===== config.mk =====
export PLATFORM = ihp-sg13g2
export DESIGN_NAME = ssp_tx_unit
export DESIGN_NICKNAME = d
export VERILOG_FILES = /design/src/rtl/ssp_pkg.sv /design/src/rtl/ssp_tx_fifo.sv /design/src/rtl/ssp_tx_unit.sv
export SDC_FILE = /design/constraint.sdc
export NUM_CORES = 1
export LEC_CHECK = 0
export ABC_AREA = 1
export BUFFER_PORTS_ARGS = -buffer_cell sg13g2_buf_2
export CORE_ASPECT_RATIO = 0.8
export CORE_MARGIN = 22
export CORE_UTILIZATION = 30
export DETAILED_ROUTE_END_ITERATION = 7
export GPL_TIMING_DRIVEN = 0
export PLACE_DENSITY_LB_ADDON = 0.15
export SYNTH_ARGS = -nofsm -noshare
export SYNTH_HDL_FRONTEND = slang
export SYNTH_HIERARCHICAL = 1
export SYNTH_SLANG_ARGS = --single-unit

===== constraint.sdc =====
create_clock -name clk_i -period 2.4 [get_ports clk_i]
set_clock_uncertainty 0.1 [all_clocks]
set_input_delay 0.36 -clock clk_i [delete_from_list [all_inputs] [get_ports clk_i]]
set_output_delay 0.36 -clock clk_i [all_outputs]
set_load 0.05 [all_outputs]

===== src/rtl/ssp_pkg.sv =====
// Shared types and default sizes for the serial synchronous port.
// Both the transmit unit and its FIFO import this package.
package ssp_pkg;

    localparam int SSP_DATA_W   = 8;
    localparam int SSP_TX_DEPTH = 4;

    typedef enum logic [1:0] {
        IDLE  = 2'd0,
        FRAME = 2'd1,
        SHIFT = 2'd2
    } tx_state_t;

endpackage


===== src/rtl/ssp_tx_fifo.sv =====
// Transmit FIFO: small circular buffer with an occupancy counter.
// It also provides registered full/empty flags and a drop pulse.
module ssp_tx_fifo
    import ssp_pkg::*;
#(
    parameter int DATA_W = SSP_DATA_W,
    parameter int DEPTH  = SSP_TX_DEPTH
) (
    input  logic              clk,
    input  logic              clear_n,
    input  logic              push,
    input  logic [DATA_W-1:0] push_data,
    input  logic              pop,
    output logic [DATA_W-1:0] pop_data,
    output logic              full,
    output logic              empty,
    output logic              wr_drop
);

    localparam int PTR_W = $clog2(DEPTH);
    localparam int CNT_W = PTR_W + 1;
    localparam logic [CNT_W-1:0] FULL_CNT = CNT_W'(DEPTH);

    logic [DATA_W-1:0] mem [DEPTH];
    logic [PTR_W-1:0]  wptr_reg;
    logic [PTR_W-1:0]  rptr_reg;
    logic [CNT_W-1:0]  count_reg;
    logic [CNT_W-1:0]  count_next;
    logic              full_reg;
    logic              empty_reg;
    logic              wr_drop_reg;
    logic              push_ok;
    logic              pop_ok;

    // Acceptance uses the registered flags, so a same-cycle pop never frees a slot.
    assign push_ok = push & ~full_reg;
    assign pop_ok  = pop & ~empty_reg;

    always_comb begin
        count_next = count_reg;
        case ({push_ok, pop_ok})
            2'b10:   count_next = count_reg + CNT_W'(1);
            2'b01:   count_next = count_reg - CNT_W'(1);
            default: count_next = count_reg;
        endcase
    end

    // Storage carries no reset: contents are invalidated by clearing the count.
    always_ff @(posedge clk) begin
        if (push_ok) begin
            mem[wptr_reg] <= push_data;
        end
    end

    always_ff @(posedge clk or negedge clear_n) begin
        if (!clear_n) begin
            wptr_reg    <= '0;
            rptr_reg    <= '0;
            count_reg   <= '0;
            full_reg    <= 1'b0;
            empty_reg   <= 1'b1;
            wr_drop_reg <= 1'b0;
        end else begin
            if (push_ok) begin
                wptr_reg <= wptr_reg + PTR_W'(1);
            end
            if (pop_ok) begin
                rptr_reg <= rptr_reg + PTR_W'(1);
            end
            count_reg   <= count_next;
            full_reg    <= (count_next == FULL_CNT);
            empty_reg   <= (count_next == '0);
            wr_drop_reg <= push & full_reg;
        end
    end

    assign pop_data = mem[rptr_reg];
    assign full     = full_reg;
    assign empty    = empty_reg;
    assign wr_drop  = wr_drop_reg;

endmodule


===== src/rtl/ssp_tx_unit.sv =====
// Serial synchronous port transmitter: clk/2 serial clock, frame-sync pulse,
// MSB-first shifter fed from the TX FIFO, with back-to-back frames.
module ssp_tx_unit
    import ssp_pkg::*;
#(
    parameter int DATA_W = SSP_DATA_W,
    parameter int DEPTH  = SSP_TX_DEPTH
) (
    input  logic              clk_i,
    input  logic              clear_n_i,
    input  logic              psel_i,
    input  logic              pwrite_i,
    input  logic [DATA_W-1:0] pwdata_i,
    output logic              sspclkout_o,
    output logic              ssptxd_o,
    output logic              sspfssout_o,
    output logic              tx_full_o,
    output logic              tx_empty_o,
    output logic              tx_busy_o,
    output logic              wr_drop_o
);

    localparam int BIT_W = $clog2(DATA_W);

    tx_state_t         state_reg;
    tx_state_t         state_next;
    logic              div_reg;
    logic [DATA_W-1:0] shreg_reg;
    logic [DATA_W-1:0] shreg_next;
    logic [BIT_W-1:0]  bitcnt_reg;
    logic [BIT_W-1:0]  bitcnt_next;
    logic              txd_reg;
    logic              txd_next;
    logic              fss_reg;
    logic              fss_next;
    logic              tick;
    logic              pop;
    logic              push;
    logic [DATA_W-1:0] pop_data;
    logic              fifo_full;
    logic              fifo_empty;
    logic              fifo_drop;

    assign push = psel_i & pwrite_i;

    ssp_tx_fifo #(
        .DATA_W (DATA_W),
        .DEPTH  (DEPTH)
    ) u_fifo (
        .clk       (clk_i),
        .clear_n   (clear_n_i),
        .push      (push),
        .push_data (pwdata_i),
        .pop       (pop),
        .pop_data  (pop_data),
        .full      (fifo_full),
        .empty     (fifo_empty),
        .wr_drop   (fifo_drop)
    );

    // A tick is the clk edge on which the serial clock falls.
    assign tick = div_reg;

    always_comb begin
        state_next  = state_reg;
        shreg_next  = shreg_reg;
        bitcnt_next = bitcnt_reg;
        txd_next    = txd_reg;
        fss_next    = fss_reg;
        pop         = 1'b0;
        if (tick) begin
            case (state_reg)
                IDLE: begin
                    pop = ~fifo_empty;
                end
                FRAME: begin
                    fss_next    = 1'b0;
                    txd_next    = shreg_reg[DATA_W-1];
                    bitcnt_next = BIT_W'(DATA_W - 1);
                    state_next  = SHIFT;
                end
                SHIFT: begin
                    if (bitcnt_reg != '0) begin
                        shreg_next  = {shreg_reg[DATA_W-2:0], 1'b0};
                        txd_next    = shreg_reg[DATA_W-2];
                        bitcnt_next = bitcnt_reg - BIT_W'(1);
                    end else begin
                        // Last bit has had its full period: chain the next frame or go idle.
                        pop      = ~fifo_empty;
                        txd_next = 1'b0;
                        if (fifo_empty) begin
                            state_next = IDLE;
                        end
                    end
                end
                default: begin
                    state_next = IDLE;
                    txd_next   = 1'b0;
                    fss_next   = 1'b0;
                end
            endcase
            if (pop) begin
                shreg_next = pop_data;
                fss_next   = 1'b1;
                txd_next   = 1'b0;
                state_next = FRAME;
            end
        end
    end

    always_ff @(posedge clk_i or negedge clear_n_i) begin
        if (!clear_n_i) begin
            state_reg  <= IDLE;
            div_reg    <= 1'b0;
            shreg_reg  <= '0;
            bitcnt_reg <= '0;
            txd_reg    <= 1'b0;
            fss_reg    <= 1'b0;
        end else begin
            state_reg  <= state_next;
            div_reg    <= ~div_reg;
            shreg_reg  <= shreg_next;
            bitcnt_reg <= bitcnt_next;
            txd_reg    <= txd_next;
            fss_reg    <= fss_next;
        end
    end

    assign sspclkout_o = div_reg;
    assign ssptxd_o    = txd_reg;
    assign sspfssout_o = fss_reg;
    assign tx_full_o   = fifo_full;
    assign tx_empty_o  = fifo_empty;
    assign tx_busy_o   = (state_reg != IDLE);
    assign wr_drop_o   = fifo_drop;

endmodule


==> metrics.md, run 1 <==
| Metric | Value |
|---|---|
| Status | `complete, but fails checks` |
| Failing checks | `fanout limit` |
| Root cell of the clock tree | `sg13g2_buf_8` |
| Pre-antenna DRT Iters | `4` |
| Clk pin slew, worst setup/hold paths | `0.03 ns` |
| Pin count of the biggest net entering global routing | `17` |
| First-pass GRT wire length | `between 10 and 15 mm` |
| Worst hold start | `u_fifo/mem[0][1]` |
| Sequential cell area fraction in the yosys report | `0.563` |
| Final ANT Viol Nets | `0` |
| Arrival time reported for the critical path endpoint | `roughly 1.8 ns` |
| Total vias in the final route | `2,241` |
| Fraction of final layout cells sized beyond drive strength 1 | `0.145` |
| Worst slew slack as a fraction of its limit | `0.900` |
| P&R area growth vs syn | `25.3%` |
| Antenna violations before repair | `0` |
| Vias in the first global route | `roughly 2,400` |
| Clock tree from TritonCTS | `done` |
| Final core utilization | `0.385` |
| Count of mapped cells out of synthesis | `about 330` |
| RSZ-0062 raised after global routing | `no` |
| Largest driver fanout on the critical path | `8` |
| Post-detailed-route DRC marker count | `0` |
| Standard cell core area | `~16,000 µm²` |
| Max-fanout violation count | `1` |
| Unique masters post-synth | `21` |
| Mean post-synth cell area | `~15 µm²` |
| Area enclosed by the die boundary | `30,300 µm²` |
| Sink count of the clock tree | `58` |
| Total placed instance area | `~5500 µm²` |
| Vias per cell | `about 5.4` |
| Share of the cycle needed by the critical path after routing | `0.719` |
| Most area-hungry cell type in the Yosys netlist | `sg13g2_dfrbpq_1` |
| Grt ovf | `0` |
| Quantity of gates resized following cts | `0` |
| Std cell rows | `30` |
| Kind of start point of the critical path | `register` |
| Leakage power figure | `0.669 µW` |
| Path class of the lowest-slack min-delay path | `register to register` |
| Clock period minus worst slack | `between 1.5 and 2 ns` |
| Setup TNS Final | `0 ns` |
| Sum of routed wire length over all layers | `9.47 mm` |
| Max reg flops | `32` |
| Start point of the critical path | `u_fifo/empty` |
| Final cell area excluding filler cells | `~6300 µm²` |
| Chip Width | `189 µm` |
| Largest vdd supply drop | `0.00685 V` |
| Data required time of the worst path | `approximately 2.5 ns` |
| H-tree Lvls | `4` |
| Number of hold-repair buffers added at the cts stage | `0` |
| Number of endpoints failing setup at the final stage | `0` |
| Worst-Skew Late Latency | `0.29 ns` |
| Most instantiated flip-flop cell in the synthesis netlist | `sg13g2_dfrbpq_1` |
| Global-route usage over all layers | `0.0456` |
| Max Buffers Root-to-Sink | `2` |
| Total count of hold-check failures in the final report | `0` |
| Startpoint of the worst register-to-register path | `u_fifo/empty` |
| Detailed Place HPWL | `7.00 mm` |
| Synth warnings | `4` |
| MaxCap Viol Count | `0` |
| Most numerous cell in the Yosys netlist | `sg13g2_nand2_1` |
| F_max | `580 MHz` |
| Number of violations reported at the end of detailed-routing iteration 0 | `between 60 and 70` |
| Category of the most critical setup path | `register to register` |
| Port-buffer cells | `18` |
| Diode insertion count for antenna repair | `0` |
| Total power | `approximately 4600 µW` |
| Post-CTS setup buffers | `0` |
| Routed WL per cell | `between 20 and 25 µm` |
| Total CTS buffers | `17` |
| Nature of the critical path endpoint | `register` |
| Leading post-synthesis cells by instance count | `86 x sg13g2_nand2_1, 58 x sg13g2_dfrbpq_1, 41 x sg13g2_inv_1, 38 x sg13g2_o21ai_1, 26 x sg13g2_nand3_1` |
| Initial cell density of the core | `0.307` |
| Transition time of the tightest slew-check pin | `0.252 ns` |
| Cell types occupying the most area after synthesis | `sg13g2_dfrbpq_1 56%, sg13g2_nand2_1 12%, sg13g2_o21ai_1 6.8%, sg13g2_nand3_1 4.7%, sg13g2_inv_1 4.4%` |
| Count of pins over their slew limit | `0` |
| Synth Cell Area | `~5000 µm²` |
| Area share of the leading cell type in the synthesized netlist | `0.563` |
| Number of storage elements in the synthesis netlist | `a little under 60` |
| Total Nets Final | `421` |
| IO Count | `19` |
| Pwr/cell area | `between 700 and 800 nW/µm²` |
| Die Height | `between 150 and 200 µm` |
| RePlAce Congestion | `~0.47` |
| Number of well taps | `0` |
path summary, 6_finish.rpt:
check	cells past startpoint	slack (ns)	end
max	15	0.67	u_fifo/full
min	2	0.19	u_fifo/mem[0][1]
max reg2reg	15	0.67	u_fifo/full
min reg2reg	2	0.19	u_fifo/mem[0][1]
max in group asynchronous	3	1.64	shreg_reg[5]
min in group asynchronous	3	0.41	bitcnt_reg[2]
placed cells by master (no fill, tap or decap):
cell,n
sg13g2_buf_16,16
sg13g2_a21o_1,1
sg13g2_tiehi,32
sg13g2_xnor2_1,5
sg13g2_nor2_2,4
sg13g2_inv_2,2
sg13g2_inv_4,2
sg13g2_nand2_2,7
sg13g2_nand2b_1,7
sg13g2_buf_2,23
sg13g2_nor2b_1,1
sg13g2_buf_1,17
sg13g2_o21ai_1,38
sg13g2_dfrbpq_1,58
sg13g2_nand2_1,86
sg13g2_nand3_1,26
sg13g2_a22oi_1,9
sg13g2_inv_1,47
sg13g2_buf_8,1
sg13g2_buf_4,5
sg13g2_nor2_1,6
sg13g2_nand3b_1,1
sg13g2_a21oi_1,19
critical path, cell delays in order (launching register included):
cell and delay [ns]:
sg13g2_dfrbpq_1 0.18, sg13g2_inv_1 0.07, sg13g2_nor2_2 0.08, sg13g2_buf_1 0.19, sg13g2_nand2_2 0.19, sg13g2_inv_2 0.05, sg13g2_nand2_2 0.08, sg13g2_inv_1 0.06
sg13g2_nand2_2 0.11, sg13g2_inv_1 0.07, sg13g2_nand3_1 0.11, sg13g2_nand2_1 0.06, sg13g2_nand2_1 0.06, sg13g2_nand2_1 0.08, sg13g2_nand2_2 0.06, sg13g2_nor2_2 0.04
layout make-up:
class | instances | area (µm²)
multi-input cells | 210 | 1810
plain buffers | 12 | 132
clock inverters | 6 | 32.7
clock buffers | 17 | 749
fillers | 1049 | 10100
repair buffers | 33 | 272
tie cells | 32 | 232
flip-flops and latches | 58 | 2840
inverters | 45 | 259
layer usage:
layer   global-route usage  wire [µm]  vias up
Metal1                   -          -     1232
Metal2               0.107       5000      994
Metal3              0.0787       4400       15
Metal4                   0         75        0
Metal5                   0          0        -
through the flow:
step	instances	hold slack (ns)	setup slack, ns
after global placement	375	0.178	0.807
after floorplan	357	0.165	0.906
after detailed placement	390	0.182	0.668
final	413	0.189	0.675
after global routing	413	0.202	0.495
after CTS	413	0.182	0.661
power by group:
| group | internal [µW] | switching [µW] |
|---|---|---|
| clock network | 1000 | 372 |
| logic | 422 | 751 |
| registers | 1940 | 158 |
kinds of logic (layout without fill, tap and decap cells):
kind of cell	count (synthesis)	after routing	synth area share
and+or+nand+nor	138	138	0.220
AOI/OAI and AO/OA	67	67	0.124
DFF	58	58	0.563
buffers and inverters	57	113	0.0776
xor gates and xnor gates	5	5	0.0144
other	1	32	0.00144
(Power assumes the default switching activity.)
==> inputs of run 2 (changes only) <==
- ABC_AREA: 1 -> 0
- clock period: 2.4 -> 1.5 ns (I/O delays scaled with it)
==> metrics.md, run 2 <==
| Metric | Value |
|---|---|
| Status | `complete, but fails checks (unchanged)` |
| Failing checks | `fanout limit (unchanged)` |
| Final ANT Viol Nets | `0 (unchanged)` |
| Most area-hungry cell type in the Yosys netlist | `sg13g2_dfrbpq_1 (unchanged)` |
| P&R area growth vs syn | `27.2% (was 25.3%)` |
| R2R setup slack | `0.12 ns (was 0.67 ns)` |
| Dpl cells | `266 (was 390)` |
| Path class of the lowest-slack min-delay path | `input port to register (was register to register)` |
| Total count of hold-check failures in the final report | `0 (unchanged)` |
| Mean post-synth cell area | `23.2 µm² (was 15.5 µm²)` |
| Slowest-stage cell, CP | `sg13g2_dfrbpq_2 (was sg13g2_buf_1)` |
| Std cell rows | `29 (was 30)` |
| Startpoint of the worst register-to-register path | `sspclkout_o (was u_fifo/empty)` |
| Initial cell density of the core | `0.310 (was 0.307)` |
| Vias per cell | `5.82 (was 5.43)` |
| Pin count of the biggest net entering global routing | `17 (unchanged)` |
| Grt ovf | `0 (unchanged)` |
| Data required time of the worst path | `1.57 ns (was 2.47 ns)` |
| Leading post-synthesis cells by instance count | `58 x sg13g2_dfrbpq_1, 32 x sg13g2_mux2_1, 15 x sg13g2_inv_1, 13 x sg13g2_nor3_1, 9 x sg13g2_nor2_1 (was 86 x sg13g2_nand2_1, 58 x sg13g2_dfrbpq_1, 41 x sg13g2_inv_1, 38 x sg13g2_o21ai_1, 26 x sg13g2_nand3_1)` |
| Standard cell core area | `15,500 µm² (was 16,400 µm²)` |
| Diode insertion count for antenna repair | `0 (unchanged)` |
| Most numerous cell in the Yosys netlist | `sg13g2_dfrbpq_1 (was sg13g2_nand2_1)` |
| Number of well taps | `0 (unchanged)` |
| Worst Path Buf+Inv | `3 (was 5)` |
| Number of endpoints failing setup at the final stage | `0 (unchanged)` |
| Synth Cell Area | `4800 µm² (was 5050 µm²)` |
| Antenna violations before repair | `0 (unchanged)` |
| Share of the cycle needed by the critical path after routing | `0.918 (was 0.719)` |
| Routed WL per cell | `26.3 µm (was 22.9 µm)` |
| Number of hold-repair buffers added at the cts stage | `0 (unchanged)` |
| Critical path depth | `10 (was 15)` |
| IO Count | `19 (unchanged)` |
| Sum of routed wire length over all layers | `7.67 mm (was 9.47 mm)` |
| Count of mapped cells out of synthesis | `207 (was 326)` |
| Critical register-to-register path endpoint | `u_fifo/empty (was u_fifo/full)` |
| Port-buffer cells | `18 (unchanged)` |
| Area enclosed by the die boundary | `29,100 µm² (was 30,300 µm²)` |
| Area share of the leading cell type in the synthesized netlist | `0.592 (was 0.563)` |
| Worst R2R Path Depth | `10 (was 15)` |
| Cell types occupying the most area after synthesis | `sg13g2_dfrbpq_1 59%, sg13g2_mux2_1 12%, sg13g2_mux4_1 6.3%, sg13g2_nor3_1 2.5%, sg13g2_xnor2_1 2.4% (was sg13g2_dfrbpq_1 56%, sg13g2_nand2_1 12%, sg13g2_o21ai_1 6.8%, sg13g2_nand3_1 4.7%, sg13g2_inv_1 4.4%)` |
| Start point of the critical path | `sspclkout_o (was u_fifo/empty)` |
| Number of violations reported at the end of detailed-routing iteration 0 | `43 (was 67)` |
| Worst slew slack as a fraction of its limit | `0.796 (was 0.900)` |
| Most instantiated flip-flop cell in the synthesis netlist | `sg13g2_dfrbpq_1 (unchanged)` |
| Leakage power figure | `0.630 µW (was 0.669 µW)` |
| Transition time of the tightest slew-check pin | `0.511 ns (was 0.252 ns)` |
| Category of cells accounting for the largest share of critical-path delay | `simple AND/OR/NAND/NOR gates (unchanged)` |
| Kind of start point of the critical path | `register (unchanged)` |
| Count of pins over their slew limit | `0 (unchanged)` |
| Largest driver fanout on the critical path | `8 (unchanged)` |
| F_max | `726 MHz (was 580 MHz)` |
| Worst setup path endpoint | `u_fifo/empty (was u_fifo/full)` |
| Unique masters post-synth | `31 (was 21)` |
| MaxCap Viol Count | `0 (unchanged)` |
| Clock tree from TritonCTS | `done (unchanged)` |
| Vias in the first global route | `1,888 (was 2,377)` |
| Category of the most critical setup path | `register to register (unchanged)` |
| Clock period minus worst slack | `1.38 ns (was 1.73 ns)` |
| Post-detailed-route DRC marker count | `0 (unchanged)` |
| Critical Path Max Stage Delay | `0.19 ns (about the same)` |
| Largest vdd supply drop | `0.00591 V (was 0.00685 V)` |
| First-pass GRT wire length | `12.2 mm (was 15.0 mm)` |
| H-tree Lvls | `4 (unchanged)` |
| Chain of cells forming the critical path | `buf_8 > buf_4 > nor2b_2 > nand2_2 > buf_4 > nor2_2 > nand2_2 > and4_1 > a22oi_1 > nor2b_1 (was inv_1 > nor2_2 > buf_1 > nand2_2 > inv_2 > nand2_2 > inv_1 > nand2_2 > inv_1 > nand3_1 > nand2_1 > nand2_1 > nand2_1 > nand2_2 > nor2_2)` |
| Arrival time reported for the critical path endpoint | `1.44 ns (was 1.79 ns)` |
| Most frequent standard cell in the layout excluding fill and tap cells | `sg13g2_dfrbpq_1 (was sg13g2_nand2_1)` |
| Detailed Place HPWL | `5.41 mm (was 7.00 mm)` |
| Most used cells in the layout excluding fill and tap cells | `57 x sg13g2_dfrbpq_1, 32 x sg13g2_mux2_1, 32 x sg13g2_tiehi (was 86 x sg13g2_nand2_1, 58 x sg13g2_dfrbpq_1, 47 x sg13g2_inv_1)` |
| Max reg flops | `32 (unchanged)` |
| Total vias in the final route | `1,698 (was 2,241)` |
| Total power | `7380 µW (was 4650 µW)` |
| Sequential cell area fraction in the yosys report | `0.592 (was 0.563)` |
| Max Buffers Root-to-Sink | `2 (unchanged)` |
| Worst-Skew Late Latency | `0.29 ns (about the same)` |
| Die Height | `157 µm (was 160 µm)` |
| Fraction of final layout cells sized beyond drive strength 1 | `0.202 (was 0.145)` |
| Max-fanout violation count | `1 (unchanged)` |
| Total CTS buffers | `17 (unchanged)` |
| Total Nets Final | `300 (was 421)` |
| Final std cells w/o fill | `292 (was 413)` |
| Sink count of the clock tree | `58 (unchanged)` |
| Global-route usage over all layers | `0.0392 (was 0.0456)` |
| Nature of the critical path endpoint | `register (unchanged)` |
| Pre-antenna DRT Iters | `4 (unchanged)` |
| Pwr/cell area | `1210 nW/µm² (was 734 nW/µm²)` |
| Synth warnings | `4 (unchanged)` |
| Root cell of the clock tree | `sg13g2_buf_8 (unchanged)` |
| Number of storage elements in the synthesis netlist | `58 (unchanged)` |
| Chip Width | `185 µm (was 189 µm)` |
| RePlAce Congestion | `0.481 (was 0.468)` |
| Clk pin slew, worst setup/hold paths | `0.03 ns (about the same)` |
[run 2: worst reg2reg max path, stage by stage (launching register included)]
cell and delay [ns]:
sg13g2_dfrbpq_2 0.19, sg13g2_buf_8 0.07, sg13g2_buf_4 0.10, sg13g2_nor2b_2 0.13, sg13g2_nand2_2 0.06, sg13g2_buf_4 0.10
sg13g2_nor2_2 0.08, sg13g2_nand2_2 0.10, sg13g2_and4_1 0.13, sg13g2_a22oi_1 0.09, sg13g2_nor2b_1 0.10
[run 2: kinds of logic (layout without fill, tap and decap cells)]
logic type,Yosys count,after routing,share of synthesized area
DFF,58,58,0.592
AOI/OAI and AO/OA,26,26,0.0604
xor gates and xnor gates,8,8,0.0242
muxes,40,40,0.184
other,1,32,0.00151
buffers and inverters,19,73,0.0268
and+or+nand+nor,55,55,0.111
[run 2: final cells by class]
| type | instances | area, µm² |
|---|---|---|
| Buffer | 3 | 39.9 |
| Clock buffer | 17 | 749 |
| Fill cell | 933 | 9360 |
| Multi-Input combinational cell | 129 | 1850 |
| Sequential cell | 58 | 2840 |
| Timing Repair Buffer | 32 | 281 |
| Clock inverter | 6 | 32.7 |
| Inverter | 15 | 81.6 |
| Tie cell | 32 | 232 |
[run 2: repair_timing]
item,4_1_cts,5_1_grt
setup buffers,0,4
gates resized for setup,6,6
setup endpoints to repair,7,5
pin swaps,0,3
[run 2: worst min-delay path by stage]
stage | from | to | slack, ns | cells after the start
final | pwdata_i[5] | u_fifo/mem[3][5] | 0.05 | 2
after global routing | pwdata_i[0] | u_fifo/mem[2][0] | 0.03 | 2
after global placement | ssptxd_o | ssptxd_o | 0.17 | 2
after CTS | pwdata_i[5] | u_fifo/mem[3][5] | 0.04 | 2
after floorplan | shreg_reg[0] | shreg_reg[0] | 0.17 | 2
after detailed placement | ssptxd_o | ssptxd_o | 0.18 | 2
[run 2: stage by stage]
| step | TNS [ns] | worst slack, ns | hold slack, ns | utilization | area, µm² |
|---|---|---|---|---|---|
| finish | 0 | 0.123 | 0.0517 | 0.395 | 6110 |
| global route | -0.00867 | -0.00867 | 0.0347 | 0.395 | 6110 |
| CTS | 0 | 0.00499 | 0.0356 | 0.391 | 6050 |
| detailed placement | -1.17 | -0.250 | 0.177 | 0.340 | 5260 |
| global placement | -0.137 | -0.0398 | 0.174 | 0.336 | 5190 |
| floorplan | 0 | 0.0765 | 0.172 | - | 5030 |
[run 2: routing by layer]
layer	track usage	vias up	routed length (µm)
Metal1	-	934	-
Metal2	0.0861	758	3920
Metal3	0.0720	6	3740
Metal4	0	0	5
Metal5	0	-	0
[run 2: where the power goes]
group	internal, µW	switching [µW]
sequential	3140	278
combinational	932	847
clock	1600	582
total	5670	1710
==> inputs of run 3 (changes only) <==
- SYNTH_HIERARCHICAL: 1 -> not set
==> metrics.md, run 3 <==
| Metric | Value |
|---|---|
| Status | `complete, but fails checks (unchanged)` |
| Failing checks | `fanout limit (unchanged)` |
| Initial cell density of the core | `0.306 (was 0.310)` |
| Largest driver fanout on the critical path | `8 (unchanged)` |
| Synth warnings | `1 (was 4)` |
| Port-buffer cells | `18 (unchanged)` |
| Startpoint of the worst register-to-register path | `u_fifo.rptr_reg[0] (was sspclkout_o)` |
| Dpl ws | `-0.172 ns (was -0.250 ns)` |
| Most used cells in the layout excluding fill and tap cells | `58 x sg13g2_dfrbpq_1, 46 x sg13g2_mux2_1, 32 x sg13g2_tiehi (was 57 x sg13g2_dfrbpq_1, 32 x sg13g2_mux2_1, 32 x sg13g2_tiehi)` |
| Root cell of the clock tree | `sg13g2_buf_8 (unchanged)` |
| Mean post-synth cell area | `22.9 µm² (was 23.2 µm²)` |
| P&R area growth vs syn | `27.3% (was 27.2%)` |
| Grt ovf | `0 (unchanged)` |
| Global-route usage over all layers | `0.0393 (was 0.0392)` |
| H-tree Lvls | `4 (unchanged)` |
| Max Buffers Root-to-Sink | `2 (unchanged)` |
| Path class of the lowest-slack min-delay path | `input port to register (unchanged)` |
| Standard cell core area | `16,300 µm² (was 15,500 µm²)` |
| Sum of routed wire length over all layers | `8.16 mm (was 7.67 mm)` |
| Total placed instance area | `5460 µm² (was 5260 µm²)` |
| Count of pins over their slew limit | `0 (unchanged)` |
| Clock period minus worst slack | `1.41 ns (was 1.38 ns)` |
| Vias in the first global route | `1,984 (was 1,888)` |
| Worst hold start | `pwrite_i (was pwdata_i[5])` |
| Internal portion of total power | `5840 µW (was 5670 µW)` |
| Pre-antenna DRT Iters | `4 (unchanged)` |
| Routed WL per cell | `26.7 µm (was 26.3 µm)` |
| Total Nets Final | `314 (was 300)` |
| Leading post-synthesis cells by instance count | `58 x sg13g2_dfrbpq_1, 46 x sg13g2_mux2_1, 10 x sg13g2_nand2_1, 10 x sg13g2_o21ai_1, 9 x sg13g2_inv_1 (was 58 x sg13g2_dfrbpq_1, 32 x sg13g2_mux2_1, 15 x sg13g2_inv_1, 13 x sg13g2_nor3_1, 9 x sg13g2_nor2_1)` |
| F_max | `707 MHz (was 726 MHz)` |
| Std cell rows | `30 (was 29)` |
| Final ANT Viol Nets | `0 (unchanged)` |
| Max reg flops | `32 (unchanged)` |
| First-pass GRT wire length | `12.9 mm (was 12.2 mm)` |
| Instance count along the most critical hold path | `3 (was 2)` |
| Net switching fraction of the power | `0.226 (was 0.231)` |
| Area share of the leading cell type in the synthesized netlist | `0.569 (was 0.592)` |
| Total vias in the final route | `1,788 (was 1,698)` |
| Pwr/cell area | `1190 nW/µm² (was 1210 nW/µm²)` |
| Cell types occupying the most area after synthesis | `sg13g2_dfrbpq_1 57%, sg13g2_mux2_1 17%, sg13g2_mux4_1 6.1%, sg13g2_o21ai_1 1.8%, sg13g2_a21oi_1 1.5% (was sg13g2_dfrbpq_1 59%, sg13g2_mux2_1 12%, sg13g2_mux4_1 6.3%, sg13g2_nor3_1 2.5%, sg13g2_xnor2_1 2.4%)` |
| Number of violations reported at the end of detailed-routing iteration 0 | `53 (was 43)` |
| Largest vdd supply drop | `0.0159 V (was 0.00591 V)` |
| Vias per cell | `5.84 (was 5.82)` |
| Category of the most critical setup path | `register to register (unchanged)` |
| Final core utilization | `0.389 (was 0.395)` |
| Most frequent standard cell in the layout excluding fill and tap cells | `sg13g2_dfrbpq_1 (unchanged)` |
| Leakage power figure | `0.674 µW (was 0.630 µW)` |
| Area enclosed by the die boundary | `30,000 µm² (was 29,100 µm²)` |
| Smallest setup slack after layout | `0.0855 ns (was 0.123 ns)` |
| Chip Width | `188 µm (was 185 µm)` |
| Clk pin slew, worst setup/hold paths | `0.03 ns (about the same)` |
| Arrival time reported for the critical path endpoint | `1.48 ns (was 1.44 ns)` |
| Routed length on Metal4 | `91 µm (was 5 µm)` |
| Setup TNS Final | `0 ns (unchanged)` |
| Die Height | `159 µm (was 157 µm)` |
| MaxCap Viol Count | `0 (unchanged)` |
| Post-detailed-route DRC marker count | `0 (unchanged)` |
| IO Count | `19 (unchanged)` |
| Metal2 WL | `4.11 mm (was 3.92 mm)` |
| Kind of start point of the critical path | `register (unchanged)` |
| RSZ-0062 raised after global routing | `no` |
| Share of the cycle needed by the critical path after routing | `0.943 (was 0.918)` |
| Total net switching power | `1700 µW (was 1710 µW)` |
| Detailed Place HPWL | `5.73 mm (was 5.41 mm)` |
| Critical register-to-register path endpoint | `shreg_reg[2] (was u_fifo/empty)` |
| Diode insertion count for antenna repair | `0 (unchanged)` |
| Total count of hold-check failures in the final report | `0 (unchanged)` |
| Most numerous cell in the Yosys netlist | `sg13g2_dfrbpq_1 (unchanged)` |
| Synth Cell Area | `4990 µm² (was 4800 µm²)` |
| Power share of the combinational group | `0.257 (was 0.241)` |
| RePlAce Congestion | `0.480 (was 0.481)` |
| Fraction of final layout cells sized beyond drive strength 1 | `0.167 (was 0.202)` |
| Data required time of the worst path | `1.57 ns (about the same)` |
| Sequential cell area fraction in the yosys report | `0.569 (was 0.592)` |
| Unique masters post-synth | `28 (was 31)` |
| Capture endpoint of the worst hold path | `u_fifo.wr_drop (was u_fifo/mem[3][5])` |
| Total CTS buffers | `17 (unchanged)` |
| Number of well taps | `0 (unchanged)` |
| Number of storage elements in the synthesis netlist | `58 (unchanged)` |
| Nature of the critical path endpoint | `register (unchanged)` |
| Clock tree from TritonCTS | `done (unchanged)` |
| Sink count of the clock tree | `58 (unchanged)` |
| Worst R2R Path Depth | `5 (was 10)` |
| Sequential cell fraction of total power | `0.453 (was 0.463)` |
| Antenna violations before repair | `0 (unchanged)` |
| Count of mapped cells out of synthesis | `218 (was 207)` |
| Most area-hungry cell type in the Yosys netlist | `sg13g2_dfrbpq_1 (unchanged)` |
| Length of routed Metal3 wiring | `3.96 mm (was 3.74 mm)` |
| Max-fanout violation count | `1 (unchanged)` |
| R2R setup slack | `0.09 ns (was 0.12 ns)` |
| Most instantiated flip-flop cell in the synthesis netlist | `sg13g2_dfrbpq_1 (unchanged)` |
| Worst slew slack as a fraction of its limit | `0.841 (was 0.796)` |
| Number of endpoints failing setup at the final stage | `0 (unchanged)` |
| Worst-Skew Late Latency | `0.29 ns (about the same)` |
| Clock share of power | `0.291 (was 0.296)` |
| Final cell area excluding filler cells | `6360 µm² (was 6110 µm²)` |
| Transition time of the tightest slew-check pin | `0.400 ns (was 0.511 ns)` |
| Pin count of the biggest net entering global routing | `17 (unchanged)` |
run 3: repair_timing:
item / CTS / global route
setup buffers: 3 / 1
gates resized for setup: 0 / 5
pin swaps: 3 / 0
endpoints found under the setup margin: 24 / 22
hold endpoints to repair: 1 / 0
hold buffers: 1 / 0
run 3: through the flow:
stage / instances / hold WS (ns) / total power [µW]
after CTS: 305 / 0.00182 / 7620
after global routing: 306 / 0.00350 / 7920
after detailed placement: 278 / 0.178 / 5360
after floorplan: 249 / 0.177 / 4900
after global placement: 267 / 0.175 / 5320
final: 306 / 0.0151 / 7550
run 3: final cells by class:
type / count / area, µm²
inverters: 9 / 49.0
plain buffers: 8 / 68.9
clock buffers: 17 / 749
multi-input cells: 142 / 2040
flip-flops and latches: 58 / 2840
clock inverters: 6 / 32.7
repair buffers: 34 / 343
fillers: 971 / 9970
tie cells: 32 / 232
run 3: worst max path at each step:
stage / startpoint / endpoint / slack [ns] / cells after the start
finish: u_fifo.rptr_reg[0] / shreg_reg[2] / 0.09 / 5
global route: u_fifo.rptr_reg[0] / shreg_reg[2] / 0.006 / 5
CTS: sspclkout_o / shreg_reg[2] / 0.02 / 6
detailed placement: psel_i / u_fifo.mem[3][1] / -0.17 / 6
global placement: psel_i / u_fifo.mem[3][1] / -0.01 / 5
floorplan: sspclkout_o / shreg_reg[1] / 0.14 / 5
run 3: logic make-up after synthesis:
| logic type | share of synthesized area |
|---|---|
| buffers and inverters | 0.0236 |
| XOR/XNOR | 0.0116 |
| flip-flops | 0.569 |
| other | 0.00145 |
| AND/OR/NAND/NOR | 0.107 |
| multiplexers | 0.228 |
| AO/OA/AOI/OAI | 0.0585 |
run 3: worst max-delay path, stage by stage, from the launching register on:
cell and delay (ns):
sg13g2_dfrbpq_1 0.17, sg13g2_buf_1 0.12, sg13g2_buf_1 0.36, sg13g2_mux4_1 0.33
sg13g2_mux2_1 0.12, sg13g2_mux2_1 0.11
run 3: power groups by stage:
stage | registers (µW) | clock network, µW | logic [µW]
finish | 3420 | 2190 | 1940
global route | 3490 | 2310 | 2120
CTS | 3430 | 2240 | 1950
detailed placement | 3440 | 0 | 1920
global placement | 3430 | 0 | 1890
floorplan | 3390 | 0 | 1510
run 3: per-layer routing:
layer / part of all wire / global-route usage / up-vias
Metal1: - / - / 981
Metal2: 0.50 / 0.0880 / 787
Metal3: 0.48 / 0.0708 / 20
Metal4: 0.011 / 0 / 0
Metal5: 0 / 0 / -
